--- config.mk ---
export PLATFORM = ihp-sg13g2
export DESIGN_NAME = serial_rx_flat
export DESIGN_NICKNAME = d
export VERILOG_FILES = /design/src/rtl/serial_rx_if.sv /design/src/rtl/serial_rx.sv /design/src/flat_wrapper.sv
export SDC_FILE = /design/constraint.sdc
export NUM_CORES = 1
export LEC_CHECK = 0
export BUFFER_PORTS_ARGS = -buffer_cell sg13g2_buf_2
export CAP_MARGIN = 30
export CORE_ASPECT_RATIO = 0.7
export CORE_MARGIN = 20
export CORE_UTILIZATION = 36
export DETAILED_ROUTE_END_ITERATION = 10
export SYNTH_ARGS = -nofsm -noshare
export SYNTH_HDL_FRONTEND = slang
export SYNTH_SLANG_ARGS = --single-unit
--- constraint.sdc ---
create_clock -name wclk -period 2.4 [get_ports wclk]
set_clock_uncertainty 0.1 [all_clocks]
set_input_delay 0.12 -clock wclk [delete_from_list [all_inputs] [get_ports wclk]]
set_output_delay 0.12 -clock wclk [all_outputs]
set_load 0.02 [all_outputs]
--- src/rtl/serial_rx_if.sv ---
// FIFO write-side bundle between serial_rx (master) and the receive FIFO (slave).
// Entries are {eof, data[31:0]}.
interface serial_rx_if;
    logic        winc;
    logic [32:0] wdata;
    logic        wfull;

    modport master (output winc, output wdata, input wfull);
    modport slave  (input winc, input wdata, output wfull);
endinterface

--- src/rtl/serial_rx.sv ---
// Serial frame receiver: hunts for SOF in an LSB-first bit stream, deserializes 32-bit words
// and writes {eof, word} entries into the receive FIFO, one word behind the stream.
module serial_rx #(
    parameter logic [31:0] SOF_WORD = 32'h5a5a5a5a,
    parameter logic [31:0] EOF_WORD = 32'h0f0f0f0f,
    parameter int unsigned CNT_W    = 16
) (
    input  logic             wclk,
    input  logic             wrst_n,
    input  logic             s_in,
    serial_rx_if.master      fifo,
    output logic             in_frame,
    output logic             ovf,
    output logic [CNT_W-1:0] pkt_cnt,
    output logic [CNT_W-1:0] drop_cnt,
    output logic [CNT_W-1:0] empty_cnt
);

    localparam logic [0:0] ST_HUNT = 1'b0;
    localparam logic [0:0] ST_DATA = 1'b1;

    localparam logic [CNT_W-1:0] CNT_ONE = {{(CNT_W-1){1'b0}}, 1'b1};

    logic [0:0]       r_state;
    logic [31:0]      r_sr;
    logic [4:0]       r_bc;
    logic [31:0]      r_hold;
    logic             r_hv;
    logic             r_winc;
    logic [32:0]      r_wdata;
    logic             r_ovf;
    logic [CNT_W-1:0] r_pkt_cnt;
    logic [CNT_W-1:0] r_drop_cnt;
    logic [CNT_W-1:0] r_empty_cnt;

    logic [31:0]      w_nsr;
    logic             w_boundary;
    logic             w_is_eof;
    logic             w_wr_req;
    logic [32:0]      w_entry;

    function automatic logic [CNT_W-1:0] sat_inc(input logic [CNT_W-1:0] v);
        return (&v) ? v : v + CNT_ONE;
    endfunction

    always_comb begin
        w_nsr      = {s_in, r_sr[31:1]};
        w_boundary = (r_state == ST_DATA) && (r_bc == 5'd31);
        w_is_eof   = (w_nsr == EOF_WORD);
        // The held word is written only once the next word reveals whether it was the last.
        w_wr_req   = w_boundary && r_hv;
        w_entry    = {w_is_eof, r_hold};
    end

    always_ff @(posedge wclk or negedge wrst_n) begin
        if (!wrst_n) begin
            r_state     <= ST_HUNT;
            r_sr        <= '0;
            r_bc        <= '0;
            r_hold      <= '0;
            r_hv        <= 1'b0;
            r_winc      <= 1'b0;
            r_wdata     <= '0;
            r_ovf       <= 1'b0;
            r_pkt_cnt   <= '0;
            r_drop_cnt  <= '0;
            r_empty_cnt <= '0;
        end else begin
            r_sr   <= w_nsr;
            r_winc <= 1'b0;

            if (w_wr_req) begin
                if (!fifo.wfull) begin
                    r_winc  <= 1'b1;
                    r_wdata <= w_entry;
                end else begin
                    r_ovf      <= 1'b1;
                    r_drop_cnt <= sat_inc(r_drop_cnt);
                end
            end

            case (r_state)
                ST_HUNT: begin
                    if (w_nsr == SOF_WORD) begin
                        r_state <= ST_DATA;
                        r_bc    <= '0;
                        r_hv    <= 1'b0;
                    end
                end
                default: begin
                    r_bc <= r_bc + 5'd1;
                    if (w_boundary) begin
                        if (w_is_eof) begin
                            r_state <= ST_HUNT;
                            if (r_hv) r_pkt_cnt   <= sat_inc(r_pkt_cnt);
                            else      r_empty_cnt <= sat_inc(r_empty_cnt);
                        end else begin
                            r_hold <= w_nsr;
                            r_hv   <= 1'b1;
                        end
                    end
                end
            endcase
        end
    end

    assign fifo.winc  = r_winc;
    assign fifo.wdata = r_wdata;
    assign in_frame   = (r_state == ST_DATA);
    assign ovf        = r_ovf;
    assign pkt_cnt    = r_pkt_cnt;
    assign drop_cnt   = r_drop_cnt;
    assign empty_cnt  = r_empty_cnt;

endmodule
--- src/flat_wrapper.sv ---
// flat-port wrapper written by rule: the top's interface ports become plain ports
module serial_rx_flat 
#(
    parameter logic [31:0] SOF_WORD = 32'h5a5a5a5a,
    parameter logic [31:0] EOF_WORD = 32'h0f0f0f0f,
    parameter int unsigned CNT_W    = 16
)
  (wclk, wrst_n, s_in, in_frame, ovf, pkt_cnt, drop_cnt, empty_cnt, fifo_winc, fifo_wdata, fifo_wfull);
  serial_rx_if fifo_i ();
  input  logic wclk;
  input  logic wrst_n;
  input  logic s_in;
  output logic in_frame;
  output logic ovf;
  output logic [CNT_W-1:0] pkt_cnt;
  output logic [CNT_W-1:0] drop_cnt;
  output logic [CNT_W-1:0] empty_cnt;
  output wire logic [$bits(fifo_i.winc)-1:0] fifo_winc;
  output wire logic [$bits(fifo_i.wdata)-1:0] fifo_wdata;
  input wire logic [$bits(fifo_i.wfull)-1:0] fifo_wfull;
  assign fifo_winc = fifo_i.winc;
  assign fifo_wdata = fifo_i.wdata;
  assign fifo_i.wfull = fifo_wfull;
  serial_rx #(.SOF_WORD(SOF_WORD), .EOF_WORD(EOF_WORD), .CNT_W(CNT_W)) u_core (.wclk(wclk), .wrst_n(wrst_n), .s_in(s_in), .fifo(fifo_i), .in_frame(in_frame), .ovf(ovf), .pkt_cnt(pkt_cnt), .drop_cnt(drop_cnt), .empty_cnt(empty_cnt));
endmodule
==> out/metrics.yaml, run 1 <==
yosys-top-cells-area: "dfrbpq_1 (67%), mux2_1 (11%), xnor2_1 (4.2%), nand3_1 (2.2%), nand4_1 (1.9%)"
site_row_count: 38
detailroute.wirelength.metal3_um: 9220
cts-htree-levels: 5
timing.critical_path.arrival_ps: 2150
clock_latency_ps: 370
seqCellArea_um2: 7500
ys_types: 31
worstMarginPinSlew_ps: 401
number_of_vias_in_the_routed_layout: 3852
floorplan.core_area_um2: 30200
timing.critical_path.required_ps: 2550
gp_congestion: 0.503
dominantRegCellSynth: "dfrbpq_1"
min-delay-path-class: "in -> async"
insertedDiodeCount: 0
mappedNetlistArea_um2: 11200
die_area_um2: 47000
highest_clock_rate_ghz: 0.499
cts-root-buf: "buf_8"
combined_area_of_the_multi_input_logic_cells_um2: 3390
violations: "fanout limit"
endpoint_kind: "flop"
flops_latches_synth: 153
detail_route.wirelength.metal2_um: 9980
drt_iter0_markers: 188
postSynthNetCount: 457
synthDominantCellAreaShare_pct: 67.1
tns_ps: 0
die-width_um: 251
synth_warnings: 1
syn_area_per_cell_um2: 24.7
synth_top_area_cell: "dfrbpq_1"
p_leak_nw: 1140
global_route_total_usage_across_every_layer_pct: 5.60
deepest_clock_path_buffer_count: 3
synth_common_cells: "dfrbpq_1 (153), mux2_1 (67), xnor2_1 (32)"
synthMostInstantiatedCell: "dfrbpq_1"
layout-drive-gt1-share_pct: 23.5
max-vdd-ir-drop_v: 0.00498
route.antenna.remaining_nets: 0
timing.max_cap.violations: 0
detail_route.wl_per_cell_um: 31.1
cts_buffers: 49
power_mw: 6.37
wire_length_of_the_first_global_routing_pass_um: 30200
initial_core_util_pct: 37.0
clock-sinks: 153
die_height_um: 187
wl_metal4_um: 105
final_hold_viol_count: 0
pwr_density_cell_nw_per_um2: 467
synth-seq-area-share_pct: 67.1
clock_tree_from_tritoncts: "built"
totalWireLength_um: 19300
synthCells: 453
timing_worst_setup_path_type: "reg -> reg"
finish.net_count: 620
floorplan.io_pins: 88
layout_worst_path_cycle_share_pct: 83.4
filler_cell_count: 1692
cp-start-kind: "flop"
outcome: "finished with violations"
rsz_0062_raised_after_global_routing: "no"
clk_pin_slew_ps: 30
final-setup-viol-count: 0
areaGrowthSynthToFinish_pct: 21.9
drv_fanout: 1
taps: 0
drt_drc_violations_left: 0
drv_slew: 0
number_of_antenna_violations_at_the_first_check_in_global_routing: 0
grt_start_max_net_pins: 17
min_period_ps: 2000
crit_path_max_fanout: 8
maxSlewHeadroom_pct: 84.0
drt-vias-per-instance: 6.20
first_global_vias: 4297
global_route.overflow_total: 0
place.port_buffers: 87
drt_first_pass_iters: 4
cts_resized: 0
dp.final_hpwl_um: 14200
[power breakdown]
part           switching (mW)  internal [mW]  total [mW]
Sequential             0.0161           3.45        3.46
Clock                   0.871           1.98        2.85
Combinational          0.0395         0.0131      0.0526
Total                   0.927           5.44        6.37
[timing repair]
action	4_1_cts	5_1_grt
hold buffers	2	0
hold endpoints to repair	6	0
setup buffers	0	0
[layout make-up]
class                   count  area share [%]
clock inverters             7           0.280
flip-flops and latches    153            55.0
repair buffers            131            8.31
inverters                  13           0.519
clock buffers              49            11.0
multi-input cells         268            24.9
[cell usage in the layout, fill, tap and decap left out, drive strengths merged, types with 11 or more instances in the layout]
cell type	count
buf	178
dfrbpq	153
inv	20
mux2	67
nand2	26
nand2b	11
nand3	27
nand4	19
nor2	12
xnor2	32
[through the flow]
stage,worst slack (ps),utilization [%],instances,area (µm²),hold WS (ps)
2_1_floorplan,895,-,453,11200,52.2
3_3_place_gp,548,39.9,563,12100,104
3_5_place_dp,392,39.9,563,12100,108
4_1_cts,374,45.1,621,13600,5.81
5_1_grt,161,45.1,621,13600,9.15
6_report,397,45.1,621,13600,25.5
[final timing paths]
path	depth (start not counted)	to	slack (ps)	from
worst max-delay path	7	u_core.r_hold[17]	400	u_core.r_sr[27]
worst min-delay path	2	u_core.r_sr[27]	30	wrst_n
worst max register to register	7	u_core.r_hold[17]	400	u_core.r_sr[27]
worst min register to register	0	u_core.r_sr[5]	120	u_core.r_sr[6]
max in group asynchronous	4	u_core.r_hold[11]	1580	wrst_n
min in group wclk	0	u_core.r_sr[5]	120	u_core.r_sr[6]
[critical path: stages (launching register included)]
cell and delay [ps]:
dfrbpq_1 220, nand4_1 140, nor4_2 180, nand4_1 400, nand2_1 240, buf_1 210
buf_2 190, mux2_1 180
[cell families (layout without fill, tap and decap cells)]
logic type / count (synthesis) / after routing / synth area share, %
flops: 153 / 153 / 67.1
xor+xnor: 40 / 40 / 5.19
simple gates: 145 / 145 / 12.8
buf+inv: 32 / 200 / 2.63
compound gates: 16 / 16 / 1.41
mux: 67 / 67 / 10.9
[sequential cells by signal, summed over array words and instances (netlist names)]
signal,count
u_core.drop_cnt,16
u_core.empty_cnt,16
u_core.fifo.wdata,33
u_core.fifo.winc,1
u_core.in_frame,1
u_core.ovf,1
u_core.pkt_cnt,16
u_core.r_bc,5
u_core.r_hold,32
u_core.r_hv,1
u_core.r_sr,31
[metal layers]
metal / share of wire (%) / track usage, % / up-vias
Metal3: 48 / 9.75 / 36
Metal2: 52 / 12.9 / 1777
Metal4: 0.54 / 0 / 0
Metal1: - / - / 2039
Metal5: 0 / 0 / -
Note: power is estimated with default switching activity, not from simulation.
==> run 2: changes to the inputs <==
clock period = 1.8 ns   (was 2.4 ns; I/O delays follow)
==> out/metrics.yaml, run 2 (synthesis results as in run 1) <==
outcome: "finished with violations"
violations: "fanout limit"
cts-htree-levels: 5
min_period_ps: 1680
largest_register_ffs: 33
drt_iter0_markers: 222
final-setup-viol-count: 0
max-vdd-ir-drop_v: 0.00782
die_height_um: 187
initial_core_util_pct: 37.0
final_hold_viol_count: 0
deepest_clock_path_buffer_count: 3
pwr-share-seq_pct: 54.4
gp_congestion: 0.504
power.net_switching_mw: 1.23
clk_pin_slew_ps: 20
detail_route.wl_per_cell_um: 31.1
layout_common_cells: "dfrbpq_1 (153), buf_2 (93), mux2_1 (67)"
clock-sinks: 153
floorplan.core_area_um2: 30200
clock_latency_ps: 370
layout-drive-gt1-share_pct: 24.2
insertedDiodeCount: 0
cp_num_cells: 8
floorplan.io_pins: 88
die_area_um2: 47000
rsz_0062_raised_after_global_routing: "no"
totalWireLength_um: 19600
drt_drc_violations_left: 0
drt-vias-per-instance: 6.22
first_global_vias: 4303
clockPowerShare_pct: 44.8
global_route.overflow_total: 0
timing.reg2reg.worst_path_depth: 8
cellInternalPower_mw: 7.25
timing.critical_path.required_ps: 1950
min-delay-path-class: "in -> async"
placed_cells: 568
site_row_count: 38
cp_top_family: "simple AND/OR/NAND/NOR gates"
wire_length_of_the_first_global_routing_pass_um: 30600
route.top_layer_used: "Metal4"
taps: 0
p_leak_nw: 1130
clock_tree_from_tritoncts: "built"
place.port_buffers: 87
filler_cell_count: 1683
wl_metal4_um: 93
detail_route.wirelength.metal2_um: 9910
cp_cell_sequence: "nand4_1 -> nor4_2 -> nand4_1 -> buf_1 -> nor3_2 -> buf_1 -> nand3_1 -> mux2_1"
finish.net_count: 630
drv_fanout: 1
tns_ps: 0
crit_path_max_fanout: 4
cts-root-buf: "buf_8"
highest_clock_rate_ghz: 0.595
layout_worst_path_cycle_share_pct: 93.3
cp.buffers_inverters: 2
cp_slowest_cell: "dfrbpq_1"
cts_buffers: 49
layout_commonest_cell: "dfrbpq_1"
areaGrowthSynthToFinish_pct: 23.0
cts_resized: 0
finish.cell_count_without_fillers: 631
pwr_density_cell_nw_per_um2: 617
detailroute.wirelength.metal3_um: 9620
worstMarginPinSlew_ps: 349
grt_start_max_net_pins: 17
timing.max_cap.violations: 0
route.antenna.remaining_nets: 0
cp-start-kind: "flop"
timing.critical_path.arrival_ps: 1830
timing_worst_setup_path_type: "reg -> reg"
maxSlewHeadroom_pct: 86.1
drt_first_pass_iters: 4
drv_slew: 0
combinational_power_share_pct: 0.9
number_of_antenna_violations_at_the_first_check_in_global_routing: 0
die-width_um: 251
critical_path.max_stage_delay_ps: 200
number_of_vias_in_the_routed_layout: 3922
endpoint_kind: "flop"
power.share.switching_pct: 14.5
global_route_total_usage_across_every_layer_pct: 5.68
dp.final_hpwl_um: 14600
## run 2: per-layer routing
metal | track usage (%) | up-vias
Metal3 | 10.2 | 27
Metal2 | 12.7 | 1824
Metal1 | - | 2071
Metal5 | 0 | -
Metal4 | 0 | 0
## run 2: through the flow
stage          worst slack [ps]  total power, mW  util (%)  hold WS, ps  instance area [µm²]
6_report                    120             8.49      45.5         34.4                13800
5_1_grt                    19.8             8.71      45.5         47.4                13800
4_1_cts                     102             8.53      45.4         26.2                13700
3_5_place_dp               99.8             4.72      40.2          105                12100
3_3_place_gp                155             4.72      40.2          108                12100
2_1_floorplan               295             4.65         -         22.2                11200
## run 2: final timing paths
kind,startpoint,endpoint,slack (ps)
setup / recovery,u_core.r_sr[19],u_core.empty_cnt[14],120
hold / removal,wrst_n,u_core.r_hold[22],30
setup reg to reg,u_core.r_sr[19],u_core.empty_cnt[14],120
hold reg to reg,u_core.r_sr[6],u_core.r_sr[5],110
max in group asynchronous,wrst_n,u_core.fifo.winc,1120
min in group wclk,u_core.r_sr[6],u_core.r_sr[5],110
## run 2: area by class of cell
cell class | instances | area (µm²) | area share, %
inverters | 13 | 70.8 | 0.514
multi-input cells | 268 | 3390 | 24.6
flip-flops and latches | 153 | 7500 | 54.5
clock inverters | 7 | 38.1 | 0.277
clock buffers | 49 | 1500 | 10.9
repair buffers | 141 | 1260 | 9.14
## run 2: power by group through the flow
| stage | clock network [mW] | registers [mW] | logic (mW) |
|---|---|---|---|
| after floorplan | 0 | 4.64 | 0.00769 |
| after global placement | 0 | 4.65 | 0.0697 |
| after detailed placement | 0 | 4.65 | 0.0712 |
| after CTS | 3.84 | 4.61 | 0.0748 |
| after global routing | 4.01 | 4.61 | 0.0816 |
| final | 3.80 | 4.61 | 0.0732 |
## run 2: worst register-to-register path: cells and delay by family, from the launching register on
kind                   cells  stage delay, ps
AND/OR/NAND/NOR            5             820
multiplexers               1             150
flip-flops                 1             200
buffers and inverters      2             300
## run 2: what timing repair did
item / CTS / global route
setup buffers: 0 / 5
endpoints found under the setup margin: 0 / 3
hold buffers: 2 / 0
endpoints found under the hold margin: 8 / 0
==> run 3: changes to the inputs <==
ABC_AREA = 1   (was unset)
==> out/metrics.yaml, run 3 <==
drt_iter0_markers: 153
timing.critical_path.arrival_ps: 1870
largest_register_ffs: 33
timing.max_cap.violations: 0
violations: "fanout limit"
gp_congestion: 0.505
critPathMostFrequentCell: "nor2b_2"
grt_start_max_net_pins: 17
filler_cell_count: 1840
yosys-top-cells-area: "dfrbpq_1 (63%), nand2_1 (6.2%), mux2_1 (4.3%), nor2_1 (3.1%), xnor2_1 (3.1%)"
final_hold_viol_count: 0
tns_ps: 0
regToRegSetupSlack_ps: 70
flops_latches_synth: 153
insertedDiodeCount: 0
timing.critical_path.required_ps: 1950
mappedNetlistArea_um2: 11800
route.top_layer_used: "Metal4"
pwr_density_cell_nw_per_um2: 575
synthCells: 613
ys_types: 29
combined_area_of_the_multi_input_logic_cells_um2: 3800
crit_path_max_fanout: 5
cp_cell_sequence: "nand2_2 -> nor2b_2 -> nand2_2 -> nor2b_2 -> nand2_2 -> nor2b_2 -> nand2_2 -> nor2b_2 -> nand4_1 -> nor2b_2 -> nand3_1 -> buf_1 -> nand3_1 -> nand2_1"
rsz_0062_raised_after_global_routing: "yes"
max-vdd-ir-drop_v: 0.00691
drt_drc_violations_left: 0
endpoint_kind: "flop"
cp.buffers_inverters: 1
reg2reg_to: "u_core.drop_cnt[2]"
drt_first_pass_iters: 4
detailroute.wirelength.metal3_um: 10600
taps: 0
clock-sinks: 153
critical_path.max_stage_delay_ps: 200
p_leak_nw: 1150
clock_latency_ps: 370
global_route_total_usage_across_every_layer_pct: 5.75
worstMarginPinSlew_ps: 241
layout_worst_path_cycle_share_pct: 95.9
outcome: "finished with violations"
cts-htree-levels: 5
die-width_um: 256
totalWireLength_um: 21000
postSynthNetCount: 617
dp.final_hpwl_um: 15500
detail_route.wl_per_cell_um: 24.5
layout_commonest_cell: "dfrbpq_1"
post_detailed_placement_cell_area_um2: 13000
cp-start-kind: "flop"
layout_common_cells: "dfrbpq_1 (148), buf_1 (99), nand2_1 (97), buf_2 (97), inv_1 (59)"
final-setup-viol-count: 0
synth-seq-area-share_pct: 63.5
wl_metal4_um: 71
drv_slew: 0
number_of_antenna_violations_at_the_first_check_in_global_routing: 0
synthDominantCellAreaShare_pct: 63.5
highest_clock_rate_ghz: 0.579
dominantRegCellSynth: "dfrbpq_1"
detail_route.wirelength.metal2_um: 10300
maxSlewHeadroom_pct: 90.4
syn_area_per_cell_um2: 19.3
die_height_um: 192
clk_pin_slew_ps: 30
layout-drive-gt1-share_pct: 23.1
finish.net_count: 857
route.antenna.remaining_nets: 0
die_area_um2: 49100
global_route.overflow_total: 0
number_of_vias_in_the_routed_layout: 4725
min-delay-path-class: "in -> async"
site_row_count: 39
drt-vias-per-instance: 5.51
fin_area_um2: 15000
place.port_buffers: 87
floorplan.io_pins: 88
timing.reg2reg.worst_path_depth: 14
wire_length_of_the_first_global_routing_pass_um: 32600
cp_slowest_cell: "nand4_1"
initial_core_util_pct: 37.1
areaGrowthSynthToFinish_pct: 27.3
min_period_ps: 1730
clock_tree_from_tritoncts: "built"
timing_worst_setup_path_type: "reg -> reg"
floorplan.core_area_um2: 31800
synth_top_area_cell: "dfrbpq_1"
deepest_clock_path_buffer_count: 3
cp_top_family: "simple AND/OR/NAND/NOR gates"
synthMostInstantiatedCell: "dfrbpq_1"
crit-reg2reg-launch: "u_core.drop_cnt[1]"
synth_warnings: 1
drv_fanout: 1
synth_common_cells: "dfrbpq_1 (153), nand2_1 (101), inv_1 (53)"
cts_buffers: 49
first_global_vias: 4986
cts-root-buf: "buf_8"
seqCellArea_um2: 7500
-- run 3: cell families after synthesis --
kind of cell / share of synthesized area, %
AOI/OAI and AO/OA: 4.69
and+or+nand+nor: 18.6
DFF: 63.5
xor gates and xnor gates: 4.30
muxes: 4.30
buffers and inverters: 4.61
-- run 3: worst max path at each step --
stage / from / endpoint / slack, ps / cells past startpoint
floorplan: u_core.drop_cnt[0] / u_core.drop_cnt[9] / 70 / 16
global placement: u_core.r_bc[0] / u_core.drop_cnt[12] / 20 / 11
detailed placement: u_core.r_bc[0] / u_core.drop_cnt[12] / -6 / 11
CTS: u_core.drop_cnt[2] / u_core.drop_cnt[8] / 10 / 14
global route: u_core.drop_cnt[1] / u_core.drop_cnt[6] / -40 / 15
finish: u_core.drop_cnt[1] / u_core.drop_cnt[2] / 70 / 14
-- run 3: worst register-to-register path: cells and delay by family (launching register included) --
kind                   cells  stage delay (ps)
AND/OR/NAND/NOR           13             1190
buffers and inverters      1              150
flip-flops                 1              180
-- run 3: power by group --
part           total [mW]  internal [mW]  switching, mW
Clock                3.79           2.64           1.15
Sequential           4.68           4.64         0.0402
Combinational       0.168         0.0594          0.109
-- run 3: final cells by class --
class                   count  area share, %
flip-flops and latches    153           49.9
multi-input cells         383           25.2
repair buffers            211           12.5
clock buffers              49           10.0
inverters                  55           2.05
clock inverters             7          0.253
-- run 3: timing repair --
item / in CTS / in global routing
gates resized for setup: 0 / 27
setup buffers: 1 / 41
hold endpoints to repair: 3 / 0
pin swaps: 1 / 11
endpoints found under the setup margin: 1 / 64
hold buffers: 2 / 0
-- run 3: metrics by stage --
step,std cells,worst slack [ps],utilization [%],power (mW),hold slack (ps)
floorplan,613,68.4,-,4.77,22.2
global placement,759,18.0,40.9,4.88,106
detailed placement,759,-5.70,40.9,4.88,107
CTS,818,10.6,45.9,8.71,14.7
global route,858,-41.8,47.2,8.89,8.19
finish,858,74.0,47.2,8.64,14.5
-- run 3: routing by layer --
| metal | GRT usage (%) | vias to the layer above |
|---|---|---|
| Metal4 | 0 | 0 |
| Metal3 | 10.8 | 21 |
| Metal1 | - | 2621 |
| Metal2 | 12.3 | 2083 |
| Metal5 | 0 | - |
